<file path="src/rtl/ex_pkg.sv">
// rtl/ex_pkg.sv - shared constants and state type for the execute stage.
package ex_pkg;

   localparam int MUL_CYCLES = 8;
   localparam int PC_W       = 32;

   localparam logic [1:0] ALUOP_ADD   = 2'b00;
   localparam logic [1:0] ALUOP_SUB   = 2'b01;
   localparam logic [1:0] ALUOP_RTYPE = 2'b10;

   localparam logic [5:0] FUNCT_ADD  = 6'h20;
   localparam logic [5:0] FUNCT_SUB  = 6'h22;
   localparam logic [5:0] FUNCT_AND  = 6'h24;
   localparam logic [5:0] FUNCT_OR   = 6'h25;
   localparam logic [5:0] FUNCT_SLT  = 6'h2A;
   localparam logic [5:0] FUNCT_MULT = 6'h18;

   typedef enum logic [1:0] {
      ST_IDLE     = 2'd0,
      ST_MUL_BUSY = 2'd1,
      ST_MUL_DONE = 2'd2
   } ex_state_e;

endpackage

</file>
<file path="src/rtl/ex_mul8.sv">
// rtl/ex_mul8.sv - iterative shift-add multiplier, one multiplier bit per cycle.
module ex_mul8
   import ex_pkg::*;
(
   input  logic       clk,
   input  logic       rst,
   input  logic       start_i,
   input  logic [7:0] a_i,
   input  logic [7:0] b_i,
   output logic       busy_o,
   output logic       done_o,
   output logic [7:0] product_o
);

   logic [7:0] mcand_q, mplier_q, acc_q;
   logic [2:0] cnt_q;
   logic       busy_q;

   // done_o marks the cycle doing the final iteration; acc_q is complete after it.
   assign done_o    = busy_q && (cnt_q == 3'(MUL_CYCLES - 1));
   assign busy_o    = busy_q;
   assign product_o = acc_q;

   always_ff @(posedge clk) begin
      if (rst) begin
         mcand_q  <= 8'h00;
         mplier_q <= 8'h00;
         acc_q    <= 8'h00;
         cnt_q    <= 3'd0;
         busy_q   <= 1'b0;
      end else if (start_i) begin
         mcand_q  <= a_i;
         mplier_q <= b_i;
         acc_q    <= 8'h00;
         cnt_q    <= 3'd0;
         busy_q   <= 1'b1;
      end else if (busy_q) begin
         if (mplier_q[cnt_q]) acc_q <= acc_q + (mcand_q << cnt_q);
         cnt_q <= cnt_q + 3'd1;
         if (done_o) busy_q <= 1'b0;
      end
   end

endmodule

</file>
<file path="src/rtl/ex_stage.sv">
// rtl/ex_stage.sv - execute stage: ALU, branch/jump redirect, EX/MEM register.
// EX_MULT_EN enables the iterative multiplier, its FSM and the stall output.
module ex_stage
   import ex_pkg::*;
(
   input  logic            clk,
   input  logic            rst,
   input  logic [7:0]      EX_read_data1,
   input  logic [7:0]      EX_read_data2,
   input  logic [31:0]     EX_instruction,
   input  logic [PC_W-1:0] EX_pcplus4,
   input  logic [1:0]      EX_ALUOp,
   input  logic            EX_ALUSrc,
   input  logic            EX_RegDst,
   input  logic            EX_Branch,
   input  logic            EX_BranchFlip,
   input  logic            EX_Jump,
   input  logic            EX_MemRead,
   input  logic            EX_MemWrite,
   input  logic            EX_RegWrite,
   input  logic            EX_MemtoReg,
   output logic            ex_stall,
   output logic [7:0]      MEM_alu_result,
   output logic [7:0]      MEM_write_data,
   output logic [4:0]      MEM_write_reg,
   output logic            MEM_MemRead,
   output logic            MEM_MemWrite,
   output logic            MEM_RegWrite,
   output logic            MEM_MemtoReg,
   output logic            MEM_pc_redirect,
   output logic [PC_W-1:0] MEM_pc_target
);

   logic [5:0]      funct;
   logic [7:0]      alu_b, alu_res;
   logic            is_mult, zero, taken, redirect;
   logic [PC_W-1:0] br_target, j_target, target;
   logic [4:0]      wr;
   logic            unused_instr_bits;

   assign unused_instr_bits = ^{EX_instruction[31:26], EX_instruction[10:6]};

   assign funct   = EX_instruction[5:0];
   assign alu_b   = EX_ALUSrc ? EX_instruction[7:0] : EX_read_data2;
   assign is_mult = (EX_ALUOp == ALUOP_RTYPE) && (funct == FUNCT_MULT);

   always_comb begin
      alu_res = 8'h00;
      case (EX_ALUOp)
         ALUOP_SUB:   alu_res = EX_read_data1 - alu_b;
         ALUOP_RTYPE: begin
            case (funct)
               FUNCT_ADD: alu_res = EX_read_data1 + alu_b;
               FUNCT_SUB: alu_res = EX_read_data1 - alu_b;
               FUNCT_AND: alu_res = EX_read_data1 & alu_b;
               FUNCT_OR:  alu_res = EX_read_data1 | alu_b;
               FUNCT_SLT: alu_res = {7'b0, $signed(EX_read_data1) < $signed(alu_b)};
               default:   alu_res = 8'h00;
            endcase
         end
         default:     alu_res = EX_read_data1 + alu_b;
      endcase
   end

   assign zero      = (alu_res == 8'h00);
   assign taken     = EX_Branch & (zero ^ EX_BranchFlip);
   assign br_target = EX_pcplus4 + {{14{EX_instruction[15]}}, EX_instruction[15:0], 2'b00};
   assign j_target  = {EX_pcplus4[31:28], EX_instruction[25:0], 2'b00};
   assign target    = EX_Jump ? j_target : br_target;
   assign redirect  = ~is_mult & (EX_Jump | taken);
   assign wr        = EX_RegDst ? EX_instruction[15:11] : EX_instruction[20:16];

`ifdef EX_MULT_EN
   ex_state_e  state_q, state_d;
   logic       mul_start, mul_busy, mul_done;
   logic [7:0] mul_product;

   // The mult is still presented in MUL_DONE; the state check keeps it from restarting.
   assign mul_start = (state_q == ST_IDLE) && is_mult;
   assign ex_stall  = mul_start | mul_busy;

   ex_mul8 u_mul (
      .clk       (clk),
      .rst       (rst),
      .start_i   (mul_start),
      .a_i       (EX_read_data1),
      .b_i       (alu_b),
      .busy_o    (mul_busy),
      .done_o    (mul_done),
      .product_o (mul_product)
   );

   always_ff @(posedge clk) begin
      if (rst) state_q <= ST_IDLE;
      else     state_q <= state_d;
   end

   always_comb begin
      state_d = state_q;
      case (state_q)
         ST_IDLE:     if (is_mult) state_d = ST_MUL_BUSY;
         ST_MUL_BUSY: if (mul_done) state_d = ST_MUL_DONE;
         ST_MUL_DONE: state_d = ST_IDLE;
         default:     state_d = ST_IDLE;
      endcase
   end
`else
   assign ex_stall = 1'b0;
`endif

   logic [7:0]      res_d, wdata_d;
   logic [4:0]      wr_d;
   logic            memread_d, memwrite_d, regwrite_d, memtoreg_d, redirect_d;
   logic [PC_W-1:0] target_d;

   always_comb begin
      res_d      = alu_res;
      wdata_d    = EX_read_data2;
      wr_d       = wr;
      memread_d  = EX_MemRead;
      memwrite_d = EX_MemWrite;
      regwrite_d = EX_RegWrite;
      memtoreg_d = EX_MemtoReg;
      redirect_d = redirect;
      target_d   = target;
`ifdef EX_MULT_EN
      if (ex_stall) begin
         res_d      = 8'h00;
         wdata_d    = 8'h00;
         wr_d       = 5'd0;
         memread_d  = 1'b0;
         memwrite_d = 1'b0;
         regwrite_d = 1'b0;
         memtoreg_d = 1'b0;
         redirect_d = 1'b0;
         target_d   = '0;
      end else if (state_q == ST_MUL_DONE) begin
         res_d = mul_product;
      end
`else
      if (is_mult) regwrite_d = 1'b0;
`endif
   end

   always_ff @(posedge clk) begin
      if (rst) begin
         MEM_alu_result  <= 8'h00;
         MEM_write_data  <= 8'h00;
         MEM_write_reg   <= 5'd0;
         MEM_MemRead     <= 1'b0;
         MEM_MemWrite    <= 1'b0;
         MEM_RegWrite    <= 1'b0;
         MEM_MemtoReg    <= 1'b0;
         MEM_pc_redirect <= 1'b0;
         MEM_pc_target   <= '0;
      end else begin
         MEM_alu_result  <= res_d;
         MEM_write_data  <= wdata_d;
         MEM_write_reg   <= wr_d;
         MEM_MemRead     <= memread_d;
         MEM_MemWrite    <= memwrite_d;
         MEM_RegWrite    <= regwrite_d;
         MEM_MemtoReg    <= memtoreg_d;
         MEM_pc_redirect <= redirect_d;
         MEM_pc_target   <= target_d;
      end
   end

endmodule

</file>
<file path="config.mk">
export PLATFORM = asap7
export DESIGN_NAME = ex_stage
export DESIGN_NICKNAME = d
export VERILOG_FILES = /design/src/rtl/ex_pkg.sv /design/src/rtl/ex_mul8.sv /design/src/rtl/ex_stage.sv
export SDC_FILE = /design/constraint.sdc
export NUM_CORES = 1
export LEC_CHECK = 0
export BUFFER_PORTS_ARGS = -buffer_cell BUFx4_ASAP7_75t_R
export CAP_MARGIN = 20
export CORE_UTILIZATION = 35
export CORNER = TC
export DETAILED_ROUTE_END_ITERATION = 16
export GPL_ROUTABILITY_DRIVEN = 0
export PLACE_DENSITY = 0.59
export SLEW_MARGIN = 20
export SYNTH_ARGS = -nofsm -noshare
export SYNTH_HDL_FRONTEND = slang
export SYNTH_SLANG_ARGS = --single-unit
</file>
<file path="constraint.sdc">
# times in ps, capacitances in fF
create_clock -name clk -period 1335 [get_ports clk]
set_clock_uncertainty 20 [all_clocks]
set_input_delay 66.75 -clock clk [delete_from_list [all_inputs] [get_ports clk]]
set_output_delay 66.75 -clock clk [all_outputs]
set_load 1 [all_outputs]
</file>
==> results of run 1 <==
cell type report:
cell class                 count  share of cell area, %
multi-input combinational    467                   56.8
sequential                    58                   18.1
timing repair buffer         144                   15.7
inverter                      93                   4.41
tap                          108                   3.37
clock buffer                  12                   1.26
clock inverter                 4                  0.343
tie                            1                 0.0468
kinds of logic after synthesis:
logic type      after synthesis  synth area share (%)
other cells                   1                0.0564
simple gates                211                  25.6
compound gates              163                  24.3
flops                        58                  21.8
xor+xnor                     67                  14.0
buf+inv                     130                  9.69
fa+ha+maj                    26                  4.64
power groups by stage:
stage / combinational, mW / clock [mW] / sequential (mW)
3_3_place_gp: 0.0762 / 0 / 0.0592
5_1_grt: 0.0801 / 0.0394 / 0.0574
2_1_floorplan: 0.0570 / 0 / 0.0591
4_1_cts: 0.0769 / 0.0377 / 0.0572
3_5_place_dp: 0.0767 / 0 / 0.0592
6_report: 0.0764 / 0.0368 / 0.0572
per-stage QoR:
stage	instance area, um2	instances
after global routing	93.6	887
after global placement	92.0	871
after floorplan	77.6	656
after detailed placement	92.0	871
final	93.6	887
after CTS	93.5	887
metal layers:
layer	wire [um]	vias to the layer above	share of wire [%]	track usage, %
M4	158	85	8.7	2.59
M5	92	0	5.0	2.74
M2	735	3226	40	17.5
M3	839	334	46	15.1
M1	-	2450	-	-
M7	0	-	0	0
M6	0	0	0	0
critical path: stages:
cell and delay, ps:
BUFx4 34, AND2x2 29, AO21x1 45, AND2x2 35, FAx1 45, MAJx2 44
MAJx2 24, XNOR2x2 34, AO32x1 34, AOI21x1 21, AND5x2 46, AO21x1 21
OA31x2 31, NAND2x2 9
layout by cell type, fill, tap and decap left out, types with 7 or more instances in the layout:
cell,netlist,routed
AND2x2,77,77
AND3x1,19,19
AND4x1,8,8
AND5x1,7,7
AO21x1,45,45
AO221x1,7,7
AO22x1,8,8
AOI21x1,22,22
BUFx4,0,153
DFFHQNx1,58,58
INVx1,91,90
MAJx2,21,21
NAND2x1,26,26
NOR2x1,16,16
OA211x2,20,20
OA21x2,20,20
OAI21x1,14,14
OR2x2,13,13
OR3x1,21,21
OR4x1,9,9
XNOR2x2,41,41
XOR2x2,20,20
worst max-delay path by stage:
stage | slack (ps) | depth (start not counted) | endpoint | startpoint
floorplan | 853 | 13 | MEM_pc_target[28]$_SDFF_PP0_ | EX_instruction[0]
global placement | 784 | 14 | MEM_pc_redirect$_SDFF_PP0_ | EX_instruction[0]
detailed placement | 782 | 14 | MEM_pc_redirect$_SDFF_PP0_ | EX_instruction[0]
CTS | 852 | 14 | MEM_pc_redirect$_SDFF_PP0_ | EX_instruction[0]
global route | 842 | 14 | MEM_pc_redirect$_SDFF_PP0_ | EX_instruction[0]
finish | 849 | 14 | MEM_pc_redirect$_SDFF_PP0_ | EX_instruction[0]
==> impl_metrics.env, run 1 <==
export IMPL_synthDistinctLibCells=49
export IMPL_syn_instance_count=656
export IMPL_p_int_mw=0.115
export IMPL_overflow=0
export IMPL_required_ps=1374
export IMPL_reg_largest_list="MEM_pc_target x32, MEM_alu_result x8, MEM_write_data x8"
export IMPL_ant_nets=0
export IMPL_worst_slew_pin_slew_ps=186
export IMPL_drtIter0Drc=103
export IMPL_fin_ws_ps=849
export IMPL_postCtsSetupRepairBufs=0
export IMPL_vias=6095
export IMPL_clockBufferDepth=2
export IMPL_drive_gt1_share_pct=50.7
export IMPL_multi_input_area_um2=53.1
export IMPL_cts_resized=0
export IMPL_final_util_pct=43.2
export IMPL_timing_fmax_ghz=2.06
export IMPL_synth_area_per_cell_um2=0.118
export IMPL_synth_top_area_share_pct=21.8
export IMPL_drc=0
export IMPL_finalSetupViolCount=0
export IMPL_synth_warnings=1
export IMPL_grt_max_degree=38
export IMPL_port_buffers=144
export IMPL_power_switching_mw=0.0556
export IMPL_die_x_um=16.9
export IMPL_yosys_top_cells_count="91 x INVx1, 77 x AND2x2, 58 x DFFHQNx1"
export IMPL_cts_root_buf="BUFx4"
export IMPL_hold_end="MEM_pc_target[31]$_SDFF_PP0_"
export IMPL_critPathKind="primary input to register"
export IMPL_htree_levels=3
export IMPL_end_kind="register"
export IMPL_maxSlewHeadroom_pct=41.8
export IMPL_largest_reg_flops=32
export IMPL_timing_setup_tns_ps=0
export IMPL_power_density_mw_per_mm2=1820
export IMPL_synthTopCellsByArea="DFFHQNx1 22%, AND2x2 8.7%, XNOR2x2 8.5%"
export IMPL_status="finished clean"
export IMPL_die_h_um=16.9
export IMPL_drt_pass1_iter_count=3
export IMPL_pin_count=152
export IMPL_hold_path_class="primary input to register"
export IMPL_postCtsHoldBufs=0
export IMPL_finalWirelength_mm=1.83
export IMPL_period_share_pct=36.4
export IMPL_cts_tree="built"
export IMPL_fin_crit_ps=486
export IMPL_hold_violations=0
export IMPL_grt_first_pass_wirelength_mm=2.85
export IMPL_syn_to_final_growth_pct=20.6
export IMPL_initial_core_util_pct=35.8
export IMPL_n_antenna_cell=0
export IMPL_placementRows=54
export IMPL_synth_async_sr_flop_share_pct=0
export IMPL_top_register="MEM_pc_target"
export IMPL_synth_top_area_cell="DFFHQNx1"
export IMPL_die_area_um2=285
export IMPL_clk_pin_slew_ps=23
export IMPL_critPathArrivalTime_ps=524
export IMPL_grt_pass1_vias=5916
export IMPL_drv_slew=0
export IMPL_synth_seq_area_share_pct=21.8
export IMPL_crit_fanout=14
export IMPL_min_from="EX_pcplus4[31]"
export IMPL_power_share_switching_pct=32.6
export IMPL_gr_usage_all_layers_pct=7.79
export IMPL_hpwl_mm=1.48
export IMPL_power_frac_clock_pct=21.6
export IMPL_leakage_nw=78.2
export IMPL_numCtsBuffers=9
export IMPL_nets=869
export IMPL_synth_fp_nets=751
export IMPL_p_total_mw=0.170
export IMPL_wl_per_cell_um=2.06
export IMPL_synth_seq_cells=58
export IMPL_ir_drop_uv=482
export IMPL_synthesis_area_um2=77.6
export IMPL_seqPwrFrac_pct=33.6
export IMPL_cp_start_kind="primary input"
export IMPL_core_um2=217
export IMPL_yosysMostFrequentCell="INVx1"
export IMPL_combPwrFrac_pct=44.8
export IMPL_rsz0062_at_grt="false"
export IMPL_dp_slack_ps=782
export IMPL_whs_path_depth=3
export IMPL_viasPerCell=6.87
export IMPL_clock_sinks=58
export IMPL_fill_cells=1111
export IMPL_holdWs_ps=7.82
export IMPL_synth_ff_type="DFFHQNx1"
export IMPL_cap_violations=0
export IMPL_seqCellArea_um2=16.9
Power figures use the tool's default switching activity.
==> run 2, diff against run 1 <==
==> constraint.sdc (replaced) <==
# times in ps, capacitances in fF
create_clock -name clk -period 497 [get_ports clk]
set_clock_uncertainty 20 [all_clocks]
set_input_delay 24.85 -clock clk [delete_from_list [all_inputs] [get_ports clk]]
set_output_delay 24.85 -clock clk [all_outputs]
set_load 1 [all_outputs]
==> impl_metrics.env, run 2 (synthesized netlist as in run 1, its figures left out) <==
export IMPL_hold_violations=0
export IMPL_maxSlewHeadroom_pct=41.7
export IMPL_end_kind="register"
export IMPL_power_density_mw_per_mm2=5180
export IMPL_final_common_cell="BUFx4"
export IMPL_drt_pass1_iter_count=4
export IMPL_grt_first_pass_wirelength_mm=3.06
export IMPL_fin_crit_ps=408
export IMPL_worst_slew_pin_slew_ps=187
export IMPL_placementRows=54
export IMPL_htree_levels=3
export IMPL_cts_root_buf="BUFx4"
export IMPL_wl_per_cell_um=1.94
export IMPL_clk_pin_slew_ps=22
export IMPL_cap_violations=0
export IMPL_port_buffers=144
export IMPL_dp_slack_ps=31.0
export IMPL_period_share_pct=82.1
export IMPL_grt_m3_usage_pct=16.6
export IMPL_drc=0
export IMPL_reg_largest_list="MEM_pc_target x32, MEM_alu_result x8, MEM_write_data x8"
export IMPL_drive_gt1_share_pct=56.7
export IMPL_leakage_nw=87.7
export IMPL_critPathKind="primary input to register"
export IMPL_drv_slew=0
export IMPL_pin_count=152
export IMPL_grt_max_degree=38
export IMPL_timing_setup_tns_ps=0
export IMPL_cp_slowest_cell="FAx1"
export IMPL_hold_path_class="primary input to register"
export IMPL_die_x_um=16.9
export IMPL_clock_sinks=58
export IMPL_ir_drop_uv=1700
export IMPL_core_um2=217
export IMPL_p_total_mw=0.531
export IMPL_numCtsBuffers=9
export IMPL_multi_input_area_um2=53.1
export IMPL_fill_cells=1148
export IMPL_postCtsSetupRepairBufs=0
export IMPL_finalSetupViolCount=0
export IMPL_cpPeakStageDelay_ps=47
export IMPL_grt_pass1_vias=6321
export IMPL_vias=6578
export IMPL_drtIter0Drc=107
export IMPL_critical_path_startpoint="EX_instruction[1]"
export IMPL_crit_fanout=10
export IMPL_cts_tree="built"
export IMPL_cp_start_kind="primary input"
export IMPL_die_area_um2=285
export IMPL_globalRoutem2Util_pct=18.8
export IMPL_endpoint="MEM_pc_redirect$_SDFF_PP0_"
export IMPL_syn_to_final_growth_pct=32.0
export IMPL_finalWirelength_mm=1.93
export IMPL_critPathArrivalTime_ps=446
export IMPL_rsz0062_at_grt="false"
export IMPL_largest_reg_flops=32
export IMPL_whs_path_depth=4
export IMPL_fin_ws_ps=88.9
export IMPL_required_ps=535
export IMPL_gr_usage_all_layers_pct=8.23
export IMPL_initial_core_util_pct=35.8
export IMPL_status="finished clean"
export IMPL_holdWs_ps=1.88
export IMPL_clockBufferDepth=2
export IMPL_seqCellArea_um2=16.9
export IMPL_top_register="MEM_pc_target"
export IMPL_die_h_um=16.9
export IMPL_timing_fmax_ghz=2.45
export IMPL_hpwl_mm=1.49
export IMPL_ant_nets=0
export IMPL_path_cells="BUFx2 > BUFx4 > AND2x2 > AO21x1 > FAx1 > MAJx2 > MAJx2 > XNOR2x2 > AO32x1 > AOI21x1 > AND5x2 > AO21x1 > OA31x2 > NAND2x2"
export IMPL_nets=976
export IMPL_overflow=0
export IMPL_grt_most_used_layer="M2"
export IMPL_n_antenna_cell=0
export IMPL_viasPerCell=6.62
export IMPL_use_m4_pct=2.25
export IMPL_final_cell_mix="153 x BUFx4, 101 x BUFx2, 90 x INVx1"
[run 2: cell types whose count changed in the layout (fill, tap and decap cells not counted), sizes merged]
cell / delta
BUF: +109
INV: -2
[run 2: worst min path at each step]
stage	to	from	slack (ps)
after floorplan	MEM_pc_target[10]$_SDFF_PP0_	EX_instruction[8]	8
after global placement	MEM_pc_target[31]$_SDFF_PP0_	EX_pcplus4[31]	35
after detailed placement	MEM_MemRead$_SDFF_PP0_	EX_MemRead	35
after CTS	MEM_pc_target[1]$_SDFF_PP0_	EX_pcplus4[1]	0.04
after global routing	MEM_write_data[3]$_SDFF_PP0_	EX_read_data2[3]	0.3
final	MEM_write_data[3]$_SDFF_PP0_	EX_read_data2[3]	2
[run 2: per-stage QoR]
step                      cell area (um2)  std cells  util (%)
after CTS                             102        989      47.2
after floorplan                      77.6        656         -
final                                 102        994      47.3
after detailed placement             92.6        877      42.8
after global placement               92.6        877      42.8
after global routing                  102        994      47.3
[run 2: layout make-up]
type	instances	area share, %
Clock inverter	2	0.199
Multi-Input combinational cell	467	51.8
Tie cell	1	0.0427
Timing Repair Buffer	251	22.0
Clock buffer	14	2.26
Inverter	93	4.03
Sequential cell	58	16.5
Tap cell	108	3.07
[run 2: critical path: cells and delay by family]
| kind | cells | cell delay, ps |
|---|---|---|
| fa+ha+maj | 3 | 109 |
| simple gates | 3 | 79 |
| compound gates | 5 | 148 |
| xor+xnor | 1 | 34 |
| buf+inv | 2 | 47 |
[run 2: where the power goes]
part           switching, mW  internal [mW]
clock network         0.0601         0.0952
registers            0.00316          0.150
logic                 0.0954          0.126
[run 2: metal layers]
metal / share of wire, % / wire length, um
M5: 4.0 / 78
M6: 0 / 0
M7: 0 / 0
M3: 47 / 913
M4: 7.5 / 145
M2: 41 / 790
[run 2: what timing repair did]
item | 4_1_cts | 5_1_grt
endpoints found under the hold margin | 52 | 5
resized for setup | 0 | 0
hold buffers | 96 | 5
